[src/rtl/player_speed_ctrl.sv]
// player_speed_ctrl: per-player movement speed level for the Bomber-Man logic.
// Each player has a persistent base level plus a timed power-up boost.
// Build option: define SPEED_DEBUG_SW_EN to enable the sw_inc/sw_dec debug
// switches. Without it the base level stays at DEFAULT_LEVEL.
module player_speed_ctrl #(
  parameter int unsigned NUM_PLAYERS   = 2,
  parameter int unsigned LEVEL_W       = 2,
  parameter int unsigned MAX_LEVEL     = 2,
  parameter int unsigned DEFAULT_LEVEL = 0,
  parameter int unsigned BOOST_FRAMES  = 300,
  parameter int unsigned BOOST_STEP    = 1
) (
  input  logic                           clk,
  input  logic                           resetN,
  input  logic                           startOfFrame,
  input  logic [NUM_PLAYERS-1:0]         sw_inc,
  input  logic [NUM_PLAYERS-1:0]         sw_dec,
  input  logic [NUM_PLAYERS-1:0]         powerUp_inc,
  output logic [NUM_PLAYERS*LEVEL_W-1:0] speed_level,
  output logic [NUM_PLAYERS-1:0]         boost_active,
  output logic [NUM_PLAYERS*16-1:0]      boost_frames_left
);

  typedef enum logic {IDLE, BOOSTED} boost_state_t;

  boost_state_t       state_q [NUM_PLAYERS];
  boost_state_t       state_d [NUM_PLAYERS];
  logic [15:0]        timer_q [NUM_PLAYERS];
  logic [15:0]        timer_d [NUM_PLAYERS];
  logic [LEVEL_W-1:0] base_q  [NUM_PLAYERS];
  logic [LEVEL_W-1:0] base_d  [NUM_PLAYERS];
  logic [LEVEL_W:0]   sum_d   [NUM_PLAYERS];
  logic [LEVEL_W-1:0] lvl_d   [NUM_PLAYERS];
  logic [LEVEL_W-1:0] lvl_q   [NUM_PLAYERS];

  logic [NUM_PLAYERS-1:0] pu_q;
  logic [NUM_PLAYERS-1:0] pu_ev;

  assign pu_ev = powerUp_inc & ~pu_q;

`ifdef SPEED_DEBUG_SW_EN
  logic [NUM_PLAYERS-1:0] inc_q;
  logic [NUM_PLAYERS-1:0] dec_q;
  logic [NUM_PLAYERS-1:0] inc_ev;
  logic [NUM_PLAYERS-1:0] dec_ev;

  assign inc_ev = sw_inc & ~inc_q;
  assign dec_ev = sw_dec & ~dec_q;

  // Debug switch edge registers and persistent base level.
  always_ff @(posedge clk or negedge resetN) begin
    if (!resetN) begin
      inc_q <= '0;
      dec_q <= '0;
      for (int unsigned p = 0; p < NUM_PLAYERS; p++) base_q[p] <= LEVEL_W'(DEFAULT_LEVEL);
    end else begin
      inc_q <= sw_inc;
      dec_q <= sw_dec;
      for (int unsigned p = 0; p < NUM_PLAYERS; p++) base_q[p] <= base_d[p];
    end
  end

  // Saturating base adjust; simultaneous inc and dec cancel.
  always_comb begin
    for (int unsigned p = 0; p < NUM_PLAYERS; p++) begin
      base_d[p] = base_q[p];
      if (inc_ev[p] && !dec_ev[p] && (base_q[p] < LEVEL_W'(MAX_LEVEL)))
        base_d[p] = base_q[p] + 1'b1;
      else if (dec_ev[p] && !inc_ev[p] && (base_q[p] != '0))
        base_d[p] = base_q[p] - 1'b1;
    end
  end
`else
  logic unused_sw;
  assign unused_sw = ^{sw_inc, sw_dec};

  // Base level is fixed when the debug switches are compiled out.
  always_comb begin
    for (int unsigned p = 0; p < NUM_PLAYERS; p++) begin
      base_q[p] = LEVEL_W'(DEFAULT_LEVEL);
      base_d[p] = LEVEL_W'(DEFAULT_LEVEL);
    end
  end
`endif

  // Boost FSM state, timer, power-up edge register and registered level.
  always_ff @(posedge clk or negedge resetN) begin
    if (!resetN) begin
      pu_q <= '0;
      for (int unsigned p = 0; p < NUM_PLAYERS; p++) begin
        state_q[p] <= IDLE;
        timer_q[p] <= '0;
        lvl_q[p]   <= LEVEL_W'(DEFAULT_LEVEL);
      end
    end else begin
      pu_q <= powerUp_inc;
      for (int unsigned p = 0; p < NUM_PLAYERS; p++) begin
        state_q[p] <= state_d[p];
        timer_q[p] <= timer_d[p];
        lvl_q[p]   <= lvl_d[p];
      end
    end
  end

  // Boost next-state: power-up reload wins over the frame tick.
  always_comb begin
    for (int unsigned p = 0; p < NUM_PLAYERS; p++) begin
      state_d[p] = state_q[p];
      timer_d[p] = timer_q[p];
      if (pu_ev[p]) begin
        state_d[p] = BOOSTED;
        timer_d[p] = 16'(BOOST_FRAMES);
      end else if ((state_q[p] == BOOSTED) && startOfFrame) begin
        timer_d[p] = timer_q[p] - 16'd1;
        if (timer_q[p] == 16'd1) state_d[p] = IDLE;
      end
    end
  end

  // Effective level from next-cycle base and boost, clamped at MAX_LEVEL.
  always_comb begin
    for (int unsigned p = 0; p < NUM_PLAYERS; p++) begin
      sum_d[p] = {1'b0, base_d[p]} +
                 ((state_d[p] == BOOSTED) ? (LEVEL_W+1)'(BOOST_STEP) : '0);
      if (sum_d[p] > (LEVEL_W+1)'(MAX_LEVEL)) lvl_d[p] = LEVEL_W'(MAX_LEVEL);
      else                                    lvl_d[p] = sum_d[p][LEVEL_W-1:0];
    end
  end

  // Pack per-player values onto the flat output buses.
  always_comb begin
    speed_level       = '0;
    boost_active      = '0;
    boost_frames_left = '0;
    for (int unsigned p = 0; p < NUM_PLAYERS; p++) begin
      speed_level[p*LEVEL_W +: LEVEL_W] = lvl_q[p];
      boost_active[p]                   = (state_q[p] == BOOSTED);
      boost_frames_left[p*16 +: 16]     = timer_q[p];
    end
  end

endmodule
[config.mk]
export PLATFORM = ihp-sg13g2
export DESIGN_NAME = player_speed_ctrl
export DESIGN_NICKNAME = d
export VERILOG_FILES = /design/src/rtl/player_speed_ctrl.sv
export SDC_FILE = /design/constraint.sdc
export NUM_CORES = 1
export LEC_CHECK = 0
export BUFFER_PORTS_ARGS = -buffer_cell sg13g2_buf_2
export CORE_MARGIN = 25
export CORE_UTILIZATION = 54
export DETAILED_ROUTE_END_ITERATION = 10
export PLACE_DENSITY_LB_ADDON = 0.08
export SETUP_SLACK_MARGIN = 0.05
export SLEW_MARGIN = 20
export SYNTH_ARGS = -nofsm -noshare
export SYNTH_HDL_FRONTEND = slang
export SYNTH_SLANG_ARGS = --single-unit
[constraint.sdc]
create_clock -name clk -period 1.2 [get_ports clk]
set_input_delay 0.06 -clock clk [delete_from_list [all_inputs] [get_ports clk]]
set_output_delay 0.06 -clock clk [all_outputs]
set_load 0.01 [all_outputs]
==> metrics, run 1 <==
crit path buf inv count 1; Tot GR Track Use 0.0589; tap cells 0; Largest stage delay, worst path about 260 ps; area grow syn2layout 22.6%; Ys Warns 1; routed wl Metal4 191 µm; Worst setup EP type flop; Routed Metal2 length 3.78 mm; H-tree levels 3; Cells after DPL 246; DP Wirelength 5.24 mm; worst hold margin 62.3 ps; number of global-route vias before repair 1639; final setup vio count 0; WP data required about 1300 ps; CTS Sinks 36; Initial Util 0.571; initial antenna violation count 0; Netlist Area Pre-Place 3380 µm²; CP Launch Type flop; minimum clock period 1180 ps; leading area contributor after synthesis dfrbpq_1; Die Y 129 µm; Rel. slew slack 0.864; pre-CTS setup slack ~28 ps; CP max FO 4; Clk pwr share 0.195; largest net degree at the start of global routing 9; total congestion overflow 0; CP Class reg2reg; DRT iter0 DRCs 71; clock slew at reported path FFs approximately 40 ps; clk root buf buf_4; count of different cell masters after synthesis 29; commonest register cell after synthesis dfrbpq_1; final core occ 0.700; latest clock arrival within the worst-skew pair 220 ps; Hold Crit Class in2async; Comb pwr share 0.160; Hold Fails Final Rpt 0; Die X-Extent approximately 130 µm; CP cell instances or3_1 > or4_1 > buf_4 > nor4_2 > mux2_1; Synth area leaders dfrbpq_1, mux2_1, a21oi_1, o21ai_1, nor2_1; Design Area, Final about 4100 µm²; fmax 0.846 GHz; Pleak 137 nW; Worst Max-Slew Pin Slew between 300 and 400 ps; fin. max-slew vios 0; # nets final 280; CP arrival 1280 ps; RSZ-0062 raised after global routing yes; CTS buffer count 9; layout cell share with drive strength beyond 1 0.267; sequential-to-total area share from yosys stat 0.522; clock skew 4.60 ps; IO Pins 47; Metal3 routed WL 2.81 mm; most frequent cell after synthesis dfrbpq_1; Vias/cell 5.95; post-synth top area share 0.522; Sequential Power Share 0.645; DIE AREA 16700 µm²; max-fanout violation count 0; post-synthesis cell count 193; Setup TNS Final 0 ps; vias post-DR 1625; Post-DP Area about 3800 µm²; post-route ant nets 0; synthesized flop and latch total 36; n_diodes 0; top cells by count, synth dfrbpq_1, nor2_1, a21oi_1, o21ai_1, buf_1; Port Buf Inserts 40; setup ws final roughly 18 ps; fin cells ~270; Slowest cell on crit path or4_1; period utilization 0.985; Post-Route WL 6.77 mm; Longest Clk Path Bufs 2; status finished, final reports clean; Mean Syn Cell Area 17.5 µm²; global-route wire length before repair 10.4 mm; Sw Ratio 0.210; Wirelength per Cell 24.8 µm; number of remaining DRC errors 0; Final GP Congestion 0.489; Int Pwr 2.27 mW; Cell Rows 20; PD cells between 600 and 700 nW/µm²; core area around 6000 µm²; CTS tree built; CP top delay family simple AND/OR/NAND/NOR gates; Tot Pwr ~2.9 mW; drt first pass iters 4; MaxCap Viol Count 0; Net Switching between 0.6 and 0.7 mW; maximum VDD drop 6.27 mV
[path summary, 6_finish.rpt]
path	startpoint	end	slack, ps	cells past startpoint
worst max-delay path	boost_frames_left[1]	boost_frames_left[15]	20	5
worst min-delay path	resetN	boost_frames_left[30]	60	1
worst max register to register	boost_frames_left[1]	boost_frames_left[15]	20	5
worst min register to register	boost_frames_left[22]	boost_frames_left[22]	320	2
max in group asynchronous	resetN	speed_level[2]	820	3
min in group clk	startOfFrame	boost_frames_left[16]	150	4
[power groups by stage]
stage	combinational [mW]	clock, mW	sequential [mW]
6_report	0.460	0.560	1.85
3_5_place_dp	0.433	0	1.86
3_3_place_gp	0.426	0	1.85
2_1_floorplan	0.210	0	1.88
4_1_cts	0.443	0.575	1.84
5_1_grt	0.510	0.631	1.86
[cells in the final DEF, fill, tap and decap left out, drive strengths merged, types with 6 or more instances in the layout]
cell / Yosys / layout
xnor2: 7 / 7
mux2: 8 / 8
nor2: 16 / 16
a21oi: 13 / 13
or3: 10 / 10
o21ai: 13 / 13
buf: 13 / 86
dfrbpq: 36 / 36
nand2b: 6 / 6
nor4: 10 / 10
or2: 8 / 8
nand2: 9 / 9
nor3: 10 / 10
inv: 8 / 12
[registers in the layout, indices dropped and copies added, names as in the netlist]
name	count
speed_level	2
boost_frames_left	32
pu_q	2
[kinds of logic (layout without fill, tap and decap cells)]
kind of cell	after synthesis	in the layout	share of synthesized area
xor+xnor	9	9	0.0387
compound gates	28	28	0.0773
mux	8	8	0.0430
flops	36	36	0.522
buf+inv	21	100	0.0499
simple gates	90	90	0.267
other cells	1	2	0.00215
[repair_timing]
action | CTS | global route
setup buffers | 5 | 7
hold buffers | 2 | 0
gates cloned | 0 | 0
pin swaps | 3 | 7
endpoints found under the setup margin | 2 | 15
hold endpoints to repair | 2 | 0
gates resized for setup | 1 | 10
[per-layer routing]
metal,vias up,part of all wire,GRT usage
Metal5,-,0,0
Metal4,0,0.028,0
Metal3,41,0.41,0.0851
Metal1,848,-,-
Metal2,736,0.56,0.159
[final cells by class]
cell class,count,area (µm²)
tie,2,14.5
timing repair buffer,79,689
multi-input combinational,135,1470
clock buffer,9,131
sequential,36,1770
clock inverter,4,21.8
inverter,8,43.5
fill,272,1770
Power figures use the tool's default switching activity.
==> inputs of run 2 (changes only) <==
==> constraint.sdc (replaced) <==
create_clock -name clk -period 1.2 [get_ports clk]
set_input_delay 0.24 -clock clk [delete_from_list [all_inputs] [get_ports clk]]
set_output_delay 0.24 -clock clk [all_outputs]
set_load 0.01 [all_outputs]
==> run 2 against run 1 <==
  * Via count down 2.1%
  * Clock power up 0.9%
  * Maximum frequency up 0.30%
  * Critical path type unchanged
  * Cell area down 2.9%
  * Sequential share of layout area up 1.1 points
  * Non-clock buffer count down 9
  * First-iteration DRC count up 20%
  * Highest routed layer unchanged
  * Wire length down 3.3%
  * Global-route usage down 0.23 points
  * Cell count down 3.3%
  * Sequential power about the same
  * Die area unchanged
==> metrics, run 2 (synthesized netlist as in run 1, its figures left out) <==
Metal3 Use GR 0.0827; post-route ant nets 0; Pleak 139 nW; Setup TNS Final 0 ps; clock skew ~4.9 ps; MaxCap Viol Count 0; IO Pins 47; CP max FO 6; Rel. slew slack 0.864; tap cells 0; Hold Crit Class in2reg; largest net degree at the start of global routing 9; Vias/cell 6.03; latest clock arrival within the worst-skew pair 220 ps; Tot GR Track Use 0.0566; CP Launch Type flop; Cells after DPL 248; minimum clock period 1180 ps; number of remaining DRC errors 0; initial antenna violation count 0; most frequent cells in the layout buf_2, dfrbpq_1, buf_1, nor2_1; Die X-Extent ~130 µm; Wirelength per Cell 24.8 µm; clock slew at reported path FFs 40 ps; CTS buffer count 9; CP Class reg2reg; DRT iter0 DRCs 85; Worst Max-Slew Pin Slew 341 ps; Post-DP Area 3830 µm²; RR Startpoint boost_frames_left[4]; hold buffer count at cts 0; vias post-DR 1591; Final GP Congestion 0.488; core area 5910 µm²; Cell Rows 20; final setup vio count 0; clk root buf buf_4; PD cells 708 nW/µm²; CTS tree built; Longest Clk Path Bufs 2; DP Wirelength slightly above 5 mm; DIE AREA between 15000 and 20000 µm²; commonest non-fill, non-tap cell in the layout buf_2; CP arrival ~1300 ps; worst hold margin 125 ps; Worst setup EP type flop; global-route wire length before repair 10.1 mm; CTS Sinks 36; fin. max-slew vios 0; hold path start powerUp_inc[1]; pre-CTS setup slack slightly above 30 ps; drt first pass iters 4; maximum VDD drop 9.33 mV; max reg flops 32; Hold Fails Final Rpt 0; setup ws final about 22 ps; Design Area, Final 4020 µm²; n_diodes 0; Post-Route WL 6.55 mm; # nets final 271; Metal4 Usage GRT 0; layout cell share with drive strength beyond 1 0.246; WP data required 1300 ps; period utilization 0.982; fin cells 264; GR peak layer Metal2; total congestion overflow 0; Die Y 129 µm; status finished, final reports clean; GR Util Metal2 0.152; Port Buf Inserts 40; CP Launch Point boost_frames_left[4]; RSZ-0062 raised after global routing yes; max-fanout violation count 0; Initial Util 0.571; fmax 0.849 GHz; area grow syn2layout 19.0%; H-tree levels 3; number of global-route vias before repair 1614
run 2: changes by cell type in the layout (fill, tap and decap cells not counted), sizes merged:
cell,previous run,this run
buf,86,79
dlygate4sd3,2,0
run 2: critical path, cell delays in order (launching register included):
cell	delay (ps)
dfrbpq_2	190
or3_2	200
or4_1	300
nor4_2	190
mux2_1	190
run 2: metrics by stage:
stage / utilization / total power, mW
6_report: 0.680 / 2.85
5_1_grt: 0.680 / 2.96
4_1_cts: 0.675 / 2.86
3_5_place_dp: 0.648 / 2.30
3_3_place_gp: 0.648 / 2.27
2_1_floorplan: - / 2.09
run 2: repair_timing:
action / 4_1_cts / 5_1_grt
setup endpoints to repair: 2 / 11
setup buffers: 1 / 2
pin swaps: 1 / 3
resized for setup: 0 / 4
cloned: 0 / 0
run 2: per-layer routing:
layer | vias up | wire (µm)
Metal5 | - | 0
Metal4 | 0 | 108
Metal3 | 28 | 2850
Metal2 | 734 | 3600
Metal1 | 829 | -
run 2: worst paths after layout:
check | end | slack (ps) | depth (start not counted)
min | pu_q[1] | 130 | 1
max reg2reg | boost_frames_left[15] | 20 | 4
max | boost_frames_left[15] | 20 | 4
min reg2reg | boost_frames_left[22] | 330 | 2
max in group asynchronous | boost_frames_left[5] | 590 | 3
min in group asynchronous | boost_frames_left[24] | 230 | 1
run 2: power by group:
part           internal, mW  switching, mW
Clock                 0.285          0.280
Combinational         0.200          0.237
Sequential             1.76         0.0827
run 2: final cells by class:
class | instances | area, µm²
tie | 2 | 14.5
fill | 297 | 1890
inverter | 8 | 43.5
clock buffer | 9 | 131
clock inverter | 4 | 21.8
multi-input combinational | 135 | 1450
timing repair buffer | 70 | 597
sequential | 36 | 1770
==> inputs of run 3 (changes only) <==
--- a/config.mk
+++ b/config.mk
@@ -8,6 +8,7 @@
 export BUFFER_PORTS_ARGS = -buffer_cell sg13g2_buf_2
 export CORE_MARGIN = 25
 export CORE_UTILIZATION = 54
+export CTS_BUF_LIST = sg13g2_buf_16
 export DETAILED_ROUTE_END_ITERATION = 10
 export PLACE_DENSITY_LB_ADDON = 0.08
 export SETUP_SLACK_MARGIN = 0.05
==> run 3 against run 2 <==
  * Hold slack better by 60 ps
  * Global-route usage increased by 0.23 points
  * Clock skew is 2.0 ps lower
  * Sequential power about the same
  * Largest power group unchanged
  * First-iteration DRC count rose by 3.5%
  * Sequential share of layout area is 3.1 points lower
  * Via count decreased by 0.13%
  * Count of clock-buffer cells in the layout did not move
  * Combinational power up 1%
  * Critical endpoint unchanged
  * Die area stayed put
==> metrics, run 3 (synthesized netlist as in run 1, its figures left out) <==
Tot GR Track Use 0.0589; post-route ant nets 0; CP cell instances or3_2 > or4_1 > nor4_2 > mux2_1; Initial Util 0.571; Largest stage delay, worst path about 310 ps; RSZ-0062 raised after global routing yes; fin. max-slew vios 0; maximum VDD drop 8.51 mV; DIE AREA 16700 µm²; # fillers roughly 260; fin cells 266; Cell Rows 20; Cells after DPL 248; CTS tree built; initial antenna violation count 0; clock slew at reported path FFs 20 ps; IO Pins 47; setup ws final 17.6 ps; Wirelength per Cell 25.6 µm; latest clock arrival within the worst-skew pair roughly 160 ps; commonest non-fill, non-tap cell in the layout buf_2; max-fanout violation count 0; Pleak between 100 and 150 nW; max reg flops 32; MaxCap Viol Count 0; number of global-route vias before repair around 1600; # nets final 273; area grow syn2layout 28.1%; H-tree levels 3; clock skew between 2 and 3 ps; most frequent cells in the layout buf_2, dfrbpq_1, buf_1, nor2_1, o21ai_1; tap cells 0; CTS Sinks 36; CP Launch Point boost_frames_left[7]; Slowest cell on crit path or4_1; DRT iter0 DRCs 88; drt first pass iters 4; minimum clock period 1180 ps; hold path start powerUp_inc[0]; WP data required between 1000 and 1500 ps; RR Startpoint boost_frames_left[7]; vias post-DR ~1600; total congestion overflow 0; CP arrival 1220 ps; CTS buffer count 9; CP Class reg2reg; Worst Max-Slew Pin Slew 344 ps; CP Launch Type flop; fmax between 0.8 and 0.9 GHz; Hold Fails Final Rpt 0; layout cell share with drive strength beyond 1 0.256; CP max FO 6; final setup vio count 0; number of remaining DRC errors 0; Die Y 129 µm; Vias/cell ~6.0; largest net degree at the start of global routing 9; core area about 5900 µm²; pre-CTS setup slack 31.2 ps; clk root buf buf_16; DP Wirelength between 5 and 6 mm; Die X-Extent 129 µm; status finished, final reports clean; flop2flop setup slack 20 ps; global-route wire length before repair 10.3 mm; Worst setup EP type flop; PD cells between 800 and 900 nW/µm²; period utilization 0.985; Rel. slew slack 0.863; Port Buf Inserts 40; final core occ 0.732; Tot Pwr 3.80 mW; Longest Clk Path Bufs 2; n_diodes 0; Final GP Congestion 0.488; Post-Route WL ~6.8 mm; Hold Crit Class in2reg
==> run 3: changes by cell type in the layout (fill, tap and decap cells not counted), sizes merged <==
| cell | before | now |
|---|---|---|
| buf | 79 | 81 |
==> run 3: cell type report <==
type / instances / area [µm²] / share of cell area
Clock buffer: 9 / 408 / 0.0943
Clock inverter: 4 / 21.8 / 0.00503
Inverter: 8 / 43.5 / 0.0101
Multi-Input combinational cell: 135 / 1460 / 0.337
Sequential cell: 36 / 1770 / 0.408
Tie cell: 2 / 14.5 / 0.00335
Timing Repair Buffer: 72 / 613 / 0.142
==> run 3: through the flow <==
step                      setup TNS (ps)  hold slack (ps)  instance area [µm²]
after floorplan                        0              272                 3390
after global placement                 0              291                 3830
after detailed placement               0              305                 3830
after CTS                              0              176                 4270
after global routing               -2.03              179                 4330
final                                  0              186                 4330
==> run 3: worst paths after layout <==
path,to,cells after the start
worst max-delay path,boost_frames_left[15],4
worst min-delay path,pu_q[0],1
worst max register to register,boost_frames_left[15],4
worst min register to register,boost_frames_left[22],2
max in group asynchronous,boost_frames_left[5],3
min in group asynchronous,boost_frames_left[24],1
==> run 3: what timing repair did <==
item,CTS,global route
setup endpoints to repair,3,5
endpoints found under the hold margin,0,0
hold buffers,0,0
pin swaps,1,5
setup buffers,0,5
cloned,0,0
resized for setup,1,6
==> run 3: where the power goes <==
group	switching (mW)	internal (mW)
clock network	0.406	1.10
registers	0.0830	1.77
logic	0.242	0.201
==> run 3: worst max-delay path: cells and delay by family (launching register included) <==
kind / cells / cell delay [ps]
simple gates: 3 / 690
flops: 1 / 180
mux: 1 / 190
==> run 3: metal layers <==
metal   GRT usage  share of wire  routed length [µm]  up-vias
Metal2      0.156           0.55                3750      716
Metal1          -              -                   -      833
Metal3     0.0869           0.42                2850       40
Metal4    0.00114          0.032                 219        0
Metal5          0              0                   0        -
